===== config.mk =====
export PLATFORM = ihp-sg13g2
export DESIGN_NAME = ysyx_22040237_multicyc_ctrl
export DESIGN_NICKNAME = d
export VERILOG_FILES = /design/src/rtl/ysyx_22040237_multicyc_ctrl.sv
export SDC_FILE = /design/constraint.sdc
export NUM_CORES = 1
export LEC_CHECK = 0
export BUFFER_PORTS_ARGS = -buffer_cell sg13g2_buf_4
export CAP_MARGIN = 10
export CORE_AREA = 35 35 98 101
export CTS_CLUSTER_SIZE = 7
export DETAILED_ROUTE_END_ITERATION = 10
export DIE_AREA = 0 0 133 136
export GPL_ROUTABILITY_DRIVEN = 0
export HOLD_SLACK_MARGIN = 0.03
export SETUP_SLACK_MARGIN = 0.3
export SYNTH_ARGS = -nofsm -noshare
export SYNTH_HDL_FRONTEND = slang
export SYNTH_SLANG_ARGS = --single-unit

===== constraint.sdc =====
create_clock -name clk -period 1.96 [get_ports clk]
set_input_delay 0.196 -clock clk [delete_from_list [all_inputs] [get_ports clk]]
set_output_delay 0.196 -clock clk [all_outputs]
set_load 0.1 [all_outputs]

===== src/rtl/ysyx_22040237_multicyc_ctrl.sv =====
// ysyx_22040237_multicyc_ctrl
//   Multicycle instruction-sequencing controller. A Moore FSM walks each
//   instruction through FETCH -> DECODE -> EXEC -> [MEM] -> WB. It stops in
//   HALT on ebreak or an illegal opcode, and in ERR on a wait timeout.
//
// Ports
//   clk, rst           clock (rising edge) and asynchronous active-high reset
//   run_en             permits starting a new instruction
//   imem_req/imem_ack  instruction fetch handshake
//   dmem_req/dmem_ack  data access handshake (load/store only)
//   is_mem, inst_ebreak, invalid_inst, rd_w_en_dec   decoder inputs
//   ir_we, pc_we, rf_we                              datapath write enables
//   halted, error, state                             status
//
// Configuration
//   YSYX_22040237_WAIT_TIMEOUT_EN  builds an 8-bit wait counter. A fetch or
//   data access that gets no ack for 256 cycles sends the FSM to ERR.
//   Without the macro, waits are unbounded and ERR cannot be reached.
module ysyx_22040237_multicyc_ctrl (
  input  logic       clk,
  input  logic       rst,
  input  logic       run_en,
  output logic       imem_req,
  input  logic       imem_ack,
  input  logic       is_mem,
  output logic       dmem_req,
  input  logic       dmem_ack,
  input  logic       inst_ebreak,
  input  logic       invalid_inst,
  input  logic       rd_w_en_dec,
  output logic       ir_we,
  output logic       pc_we,
  output logic       rf_we,
  output logic       halted,
  output logic       error,
  output logic [2:0] state
);

  typedef enum logic [2:0] {
    StIdle   = 3'd0,
    StFetch  = 3'd1,
    StDecode = 3'd2,
    StExec   = 3'd3,
    StMem    = 3'd4,
    StWb     = 3'd5,
    StHalt   = 3'd6,
    StErr    = 3'd7
  } state_e;

  state_e r_state;
  state_e w_state_d;
  logic   w_err_set;
  logic   r_error;
  logic   r_imem_req;
  logic   r_dmem_req;
  logic   r_pc_we;
  logic   r_halted;

`ifdef YSYX_22040237_WAIT_TIMEOUT_EN
  logic [7:0] r_wait_cnt;
  logic       w_timeout;
  // The counter holds the number of ack-less cycles already spent in this wait.
  // A value of 255 therefore marks the 256th waiting cycle.
  assign w_timeout = (r_wait_cnt == 8'hff);
`endif

  always_comb begin
    w_state_d = r_state;
    w_err_set = 1'b0;
    unique case (r_state)
      StIdle:   if (run_en) w_state_d = StFetch;
      StFetch: begin
        if (imem_ack) w_state_d = StDecode;
`ifdef YSYX_22040237_WAIT_TIMEOUT_EN
        else if (w_timeout) w_state_d = StErr;
`endif
      end
      StDecode: begin
        // An illegal opcode outranks ebreak, so both together still flag an error.
        if (invalid_inst) begin
          w_state_d = StHalt;
          w_err_set = 1'b1;
        end else if (inst_ebreak) begin
          w_state_d = StHalt;
        end else begin
          w_state_d = StExec;
        end
      end
      StExec:   w_state_d = is_mem ? StMem : StWb;
      StMem: begin
        if (dmem_ack) w_state_d = StWb;
`ifdef YSYX_22040237_WAIT_TIMEOUT_EN
        else if (w_timeout) w_state_d = StErr;
`endif
      end
      StWb:     w_state_d = run_en ? StFetch : StIdle;
      StHalt:   w_state_d = StHalt;
      StErr:    w_state_d = StErr;
    endcase
    if (w_state_d == StErr) w_err_set = 1'b1;
  end

  // Outputs are registered from the next state. They are therefore glitch-free,
  // and reset drops them together with the state.
  always_ff @(posedge clk or posedge rst) begin
    if (rst) begin
      r_state    <= StIdle;
      r_error    <= 1'b0;
      r_imem_req <= 1'b0;
      r_dmem_req <= 1'b0;
      r_pc_we    <= 1'b0;
      r_halted   <= 1'b0;
`ifdef YSYX_22040237_WAIT_TIMEOUT_EN
      r_wait_cnt <= 8'd0;
`endif
    end else begin
      r_state    <= w_state_d;
      r_error    <= r_error | w_err_set;
      r_imem_req <= (w_state_d == StFetch);
      r_dmem_req <= (w_state_d == StMem);
      r_pc_we    <= (w_state_d == StWb);
      r_halted   <= (w_state_d == StHalt) || (w_state_d == StErr);
`ifdef YSYX_22040237_WAIT_TIMEOUT_EN
      // Any state change clears the counter, which covers entry into FETCH and MEM.
      if (w_state_d != r_state) begin
        r_wait_cnt <= 8'd0;
      end else if ((r_state == StFetch) || (r_state == StMem)) begin
        r_wait_cnt <= r_wait_cnt + 8'd1;
      end
`endif
    end
  end

  assign state    = r_state;
  assign imem_req = r_imem_req;
  assign dmem_req = r_dmem_req;
  assign pc_we    = r_pc_we;
  assign rf_we    = r_pc_we & rd_w_en_dec;
  assign halted   = r_halted;
  assign error    = r_error;
  // The IR latches in the same cycle the fetch data is valid.
  assign ir_we    = (r_state == StFetch) & imem_ack;

endmodule


==> results.yml, run 1 <==
status:
  status: "finished clean"
route:
  ant_nets: 0
  wire_per_inst_um: 27.6
  num_vias: 327
  drc: 0
  drt_pre_antenna_iters: 2
  wl_mm: 1.80
  vias_per_cell: 5.03
  drt_iter0_drc: 5
cts:
  clock-sinks: 8
  htreeDepth: 1
  clk_pin_slew_ns: 0.04
  postCtsSetupRepairBufs: 0
  insertion_delay_ns: 0.15
  cts-root-buf: "buf_2"
  cts_made_buffers: 3
  cts_buffer_depth: 2
  tritoncts: "built"
  cts_hold_buf: 0
  ctsResizeCount: 0
finish:
  nets: 76
  fin_area_mm2: 0.00102
  fillers: 270
  seq_area_um2: 392
  utilization: 0.268
  multi_input_area_um2: 296
  area_growth_pct: 42.4
  layout-drive-gt1-share: 0.354
  antennaDiodeCount: 0
sta:
  rsz0062_at_grt: "false"
  slew_headroom: 0.876
  fin_worst_skew_ns: 0.00162
  finalHoldViolations: 0
  tightest_slew_ns: 0.311
  fmax_ghz: 0.842
  slew_viol_final: 0
  min_period_over_period: 0.606
  fin_crit_ns: 1.19
  fin_setup_tns_ns: 0
  fanout_violations: 0
  setup_viol: 0
logic_synthesis:
  yosysMostFrequentCell: "dfrbpq_1"
  synth-seq-cells: 8
  synth_compound_area_frac: 0.122
  synth_simple_gate_area_frac: 0.266
  netlist_instances: 42
  synth_nets: 51
  seq_area_frac_synth: 0.548
  ys_types: 17
  synth_comb_area_leader: "simple AND/OR/NAND/NOR gates"
  avgSynthCellArea_um2: 17.0
  synth_largest_area_cell: "dfrbpq_1"
  synth-main-ff-cell: "dfrbpq_1"
  synth_warnings: 1
  synth_commonest_cells: "8 x dfrbpq_1, 5 x inv_1, 5 x nor2_1"
  yosys.area.top_type_share: 0.548
  yosys-top-cells-area: "dfrbpq_1 55%, nor2_1 5.1%, nor2b_1 5.1%"
  synthXorXnorAreaFrac: 0
  synth_area_um2: 715
  synth.area.mux_share: 0.0254
grt:
  grt_start_max_net_pins: 9
  antenna_found_initial: 0
  first_global_vias: 372
  grt_pass1_wl_mm: 2.78
  grt.overflow.total: 0
  track_usage: 0.0156
floorplan:
  die_y_um: 136
  dieArea_mm2: 0.0181
  start_util: 0.188
  num_io_pins: 19
  die-width_um: 133
  rows: 16
  tap_cells: 0
  design.core.area_mm2: 0.00380
critical_path:
  critPathKind: "reg2out"
  start_kind: "flop"
  cp-end-kind: "output port"
  crit_required_ns: 1.76
  crit_fanout: 8
  critical_path_arrival_ns: 0.99
worst_hold_path:
  hold_class: "in2reg"
place:
  port_buffers: 18
  dpl_cell_area_um2: 991
  dp_hpwl_mm: 1.59
power_and_ir_drop:
  powerDensity_mw_per_mm2: 891
  leakagePower_nw: 178
  peakVddDrop_v: 0.00154
job:
  drv_cap: 0
[layout by cell type, fill, tap and decap left out]
master    netlist  layout
nand2b_1        2       2
nand3b_1        1       1
nor4_2          1       1
buf_1           0       2
dfrbpq_1        8       8
a21oi_1         2       2
buf_4           0      18
and2_1          3       3
or2_2           1       1
inv_1           5       5
nand3_1         1       1
a21o_1          1       1
a221oi_1        2       2
or2_1           1       1
buf_2           0       3
nor2b_1         4       4
nor3_1          1       1
mux2_1          1       1
o21ai_1         3       3
nor2_1          5       5
[where the power goes]
group / total, mW / internal, mW / switching [mW]
sequential: 0.333 / 0.307 / 0.0265
combinational: 0.510 / 0.152 / 0.358
clock: 0.0628 / 0.0302 / 0.0325
[metrics by stage]
step | std cells | worst slack, ns | power [mW] | hold slack, ns
after CTS | 65 | 0.765 | 0.919 | 0.284
after detailed placement | 62 | 0.833 | 0.856 | 0.286
after global placement | 62 | 0.841 | 0.851 | 0.284
final | 65 | 0.773 | 0.906 | 0.288
after floorplan | 42 | 0.501 | 0.710 | 0.355
after global routing | 65 | 0.668 | 0.961 | 0.289
[cell type report]
class	instances	share of cell area
clock buffer	3	0.0267
timing repair buffer	20	0.271
inverter	5	0.0267
sequential	8	0.385
multi-input combinational	29	0.291
[final timing paths]
| path | start | endpoint | slack, ns | depth (start not counted) |
|---|---|---|---|---|
| max in group asynchronous | rst | halted | 1.52 | 2 |
| worst max register to register | state[1] | imem_req | 0.81 | 5 |
| worst min-delay path | imem_ack | imem_req | 0.29 | 3 |
| min in group asynchronous | rst | error | 0.42 | 2 |
| worst min register to register | error | error | 0.30 | 1 |
| worst max-delay path | state[2] | ir_we | 0.77 | 5 |
[logic make-up after synthesis]
logic type	after synthesis
AOI/OAI and AO/OA	8
muxes	1
and+or+nand+nor	20
buffers and inverters	5
DFF	8
[critical path: stages, from the launching register on]
cell	delay, ns
dfrbpq_1	0.19
buf_1	0.13
nor2b_1	0.11
and2_1	0.13
and2_1	0.11
buf_4	0.17
[metal layers]
layer	up-vias	GRT usage	wire [um]
Metal1	194	-	-
Metal2	133	0.0352	934
Metal3	0	0.0279	862
Metal4	0	0	0
Metal5	-	0	0
[state kept, by name, indices dropped and copies added (netlist names)]
signal    cells
halted        1
pc_we         1
state         3
error         1
imem_req      1
dmem_req      1
(Power assumes the default switching activity.)
==> run 2: changes to the inputs <==
==> constraint.sdc (replaced) <==
create_clock -name clk -period 1.01 [get_ports clk]
set_input_delay 0.101 -clock clk [delete_from_list [all_inputs] [get_ports clk]]
set_output_delay 0.101 -clock clk [all_outputs]
set_load 0.1 [all_outputs]
==> run 2 against run 1 <==
Effect of this change: worst hold slack worse by 0.034 ns; routed wire length rose by 9.7%; clock power up 96%; sequential share of layout area is 4.0 points lower; critical path type is now reg2reg; highest routed layer unchanged; register-to-register slack worse by 0.75 ns; first-iteration DRC count increased by 40%; largest cell class unchanged; clock skew rose by 0.0023 ns; die area is the same; core utilization grew 3.7 points; non-clock buffer count up 9.
==> results.yml, run 2 (synthesis results as in run 1) <==
sta:
  rsz0062_at_grt: "true"
  fin_crit_ns: 0.950
  fanout_violations: 0
  min_period_over_period: 0.940
  fmax_ghz: 1.05
  fin_ws_ns: 0.0602
  fin_worst_skew_ns: 0.00393
  finalHoldViolations: 0
  slew_headroom: 0.903
  tightest_slew_ns: 0.244
  hold_slack_ns: 0.254
  slew_viol_final: 0
  setup_viol: 0
grt:
  grt_pass1_wl_mm: 2.80
  antenna_found_initial: 0
  grt_start_max_net_pins: 9
  first_global_vias: 411
  grt.overflow.total: 0
  track_usage: 0.0156
floorplan:
  dieArea_mm2: 0.0181
  start_util: 0.188
  die_y_um: 136
  num_io_pins: 19
  rows: 16
  design.core.area_mm2: 0.00380
  die-width_um: 133
  tap_cells: 0
job:
  drv_cap: 0
cts:
  tritoncts: "built"
  htreeDepth: 1
  insertion_delay_ns: 0.15
  cts_buffer_depth: 2
  cts_hold_buf: 0
  clock-sinks: 8
  cts_made_buffers: 3
  cts-root-buf: "buf_2"
  clk_pin_slew_ns: 0.05
power_and_ir_drop:
  seq_power_share: 0.348
  power.share.clock: 0.063
  peakVddDrop_v: 0.00595
  powerDensity_mw_per_mm2: 1680
  comb_power_share: 0.588
  switching_share: 0.440
  p_switching_mw: 0.854
  p_int_mw: 1.09
  leakagePower_nw: 173
route:
  num_vias: 394
  vias_per_cell: 5.32
  wl_mm: 1.97
  drt_pre_antenna_iters: 2
  drt_iter0_drc: 7
  wire_per_inst_um: 26.6
  drc: 0
  ant_nets: 0
finish:
  final_common_cell: "buf_4"
  layout-drive-gt1-share: 0.486
  utilization: 0.304
  fillers: 266
  area_growth_pct: 61.9
  antennaDiodeCount: 0
  nets: 85
  largest_reg_flops: 3
  mostFrequentLayoutCells: "15 x buf_4, 7 x buf_2, 7 x buf_1"
critical_path:
  start_kind: "flop"
  crit_fanout: 6
  critPathKind: "reg2reg"
  critical_path_arrival_ns: 0.95
  crit_required_ns: 1.01
  cp-end-kind: "flop"
place:
  pre_cts_ws_ns: 0.0556
  port_buffers: 18
  dp_hpwl_mm: 1.60
status:
  status: "finished clean"
worst_hold_path:
  hold_class: "in2reg"
[run 2: worst max-delay path, cell delays in order, from the launching register on]
cell      delay [ns]
dfrbpq_2        0.22
mux2_1          0.17
a221oi_1        0.15
a221oi_1        0.11
nor4_2          0.16
[run 2: worst paths after layout]
| check | from | to | slack [ns] | depth (start not counted) |
|---|---|---|---|---|
| setup / recovery | state[1] | imem_req | 0.06 | 4 |
| min in group asynchronous | rst | state[2] | 0.33 | 2 |
| hold / removal | inst_ebreak | state[2] | 0.25 | 4 |
| max in group asynchronous | rst | dmem_req | 0.65 | 2 |
| hold reg to reg | error | error | 0.30 | 1 |
| setup reg to reg | state[1] | imem_req | 0.06 | 4 |
[run 2: power by group through the flow]
| stage | sequential [mW] | clock (mW) | combinational, mW |
|---|---|---|---|
| 6_report | 0.676 | 0.123 | 1.14 |
| 5_1_grt | 0.684 | 0.145 | 1.20 |
| 4_1_cts | 0.675 | 0.128 | 1.09 |
| 3_5_place_dp | 0.691 | 0 | 0.999 |
| 3_3_place_gp | 0.687 | 0 | 0.997 |
| 2_1_floorplan | 1.08 | 0 | 0.316 |
[run 2: layout make-up]
class / instances / area [um2] / area share
clock buffer: 3 / 27.2 / 0.0235
inverter: 5 / 30.8 / 0.0266
multi-input combinational: 29 / 303 / 0.262
sequential: 8 / 399 / 0.345
timing repair buffer: 29 / 397 / 0.343
[run 2: per-stage QoR]
stage | instances | setup TNS [ns] | cell area [um2] | power, mW
6_report | 74 | 0 | 1160 | 1.94
5_1_grt | 74 | 0 | 1160 | 2.03
4_1_cts | 72 | 0 | 1110 | 1.89
3_5_place_dp | 63 | 0 | 1010 | 1.69
3_3_place_gp | 63 | 0 | 1010 | 1.68
2_1_floorplan | 42 | -0.149 | 729 | 1.40
[run 2: what timing repair did]
item	CTS	global route
resized for setup	5	5
setup endpoints to repair	9	9
pin swaps	1	1
setup buffers	6	2
[run 2: metal layers]
metal | wire, um | up-vias | track usage
Metal2 | 735 | 180 | 0.0254
Metal4 | 0 | 0 | 0
Metal1 | - | 214 | -
Metal5 | 0 | - | 0
Metal3 | 1240 | 0 | 0.0356
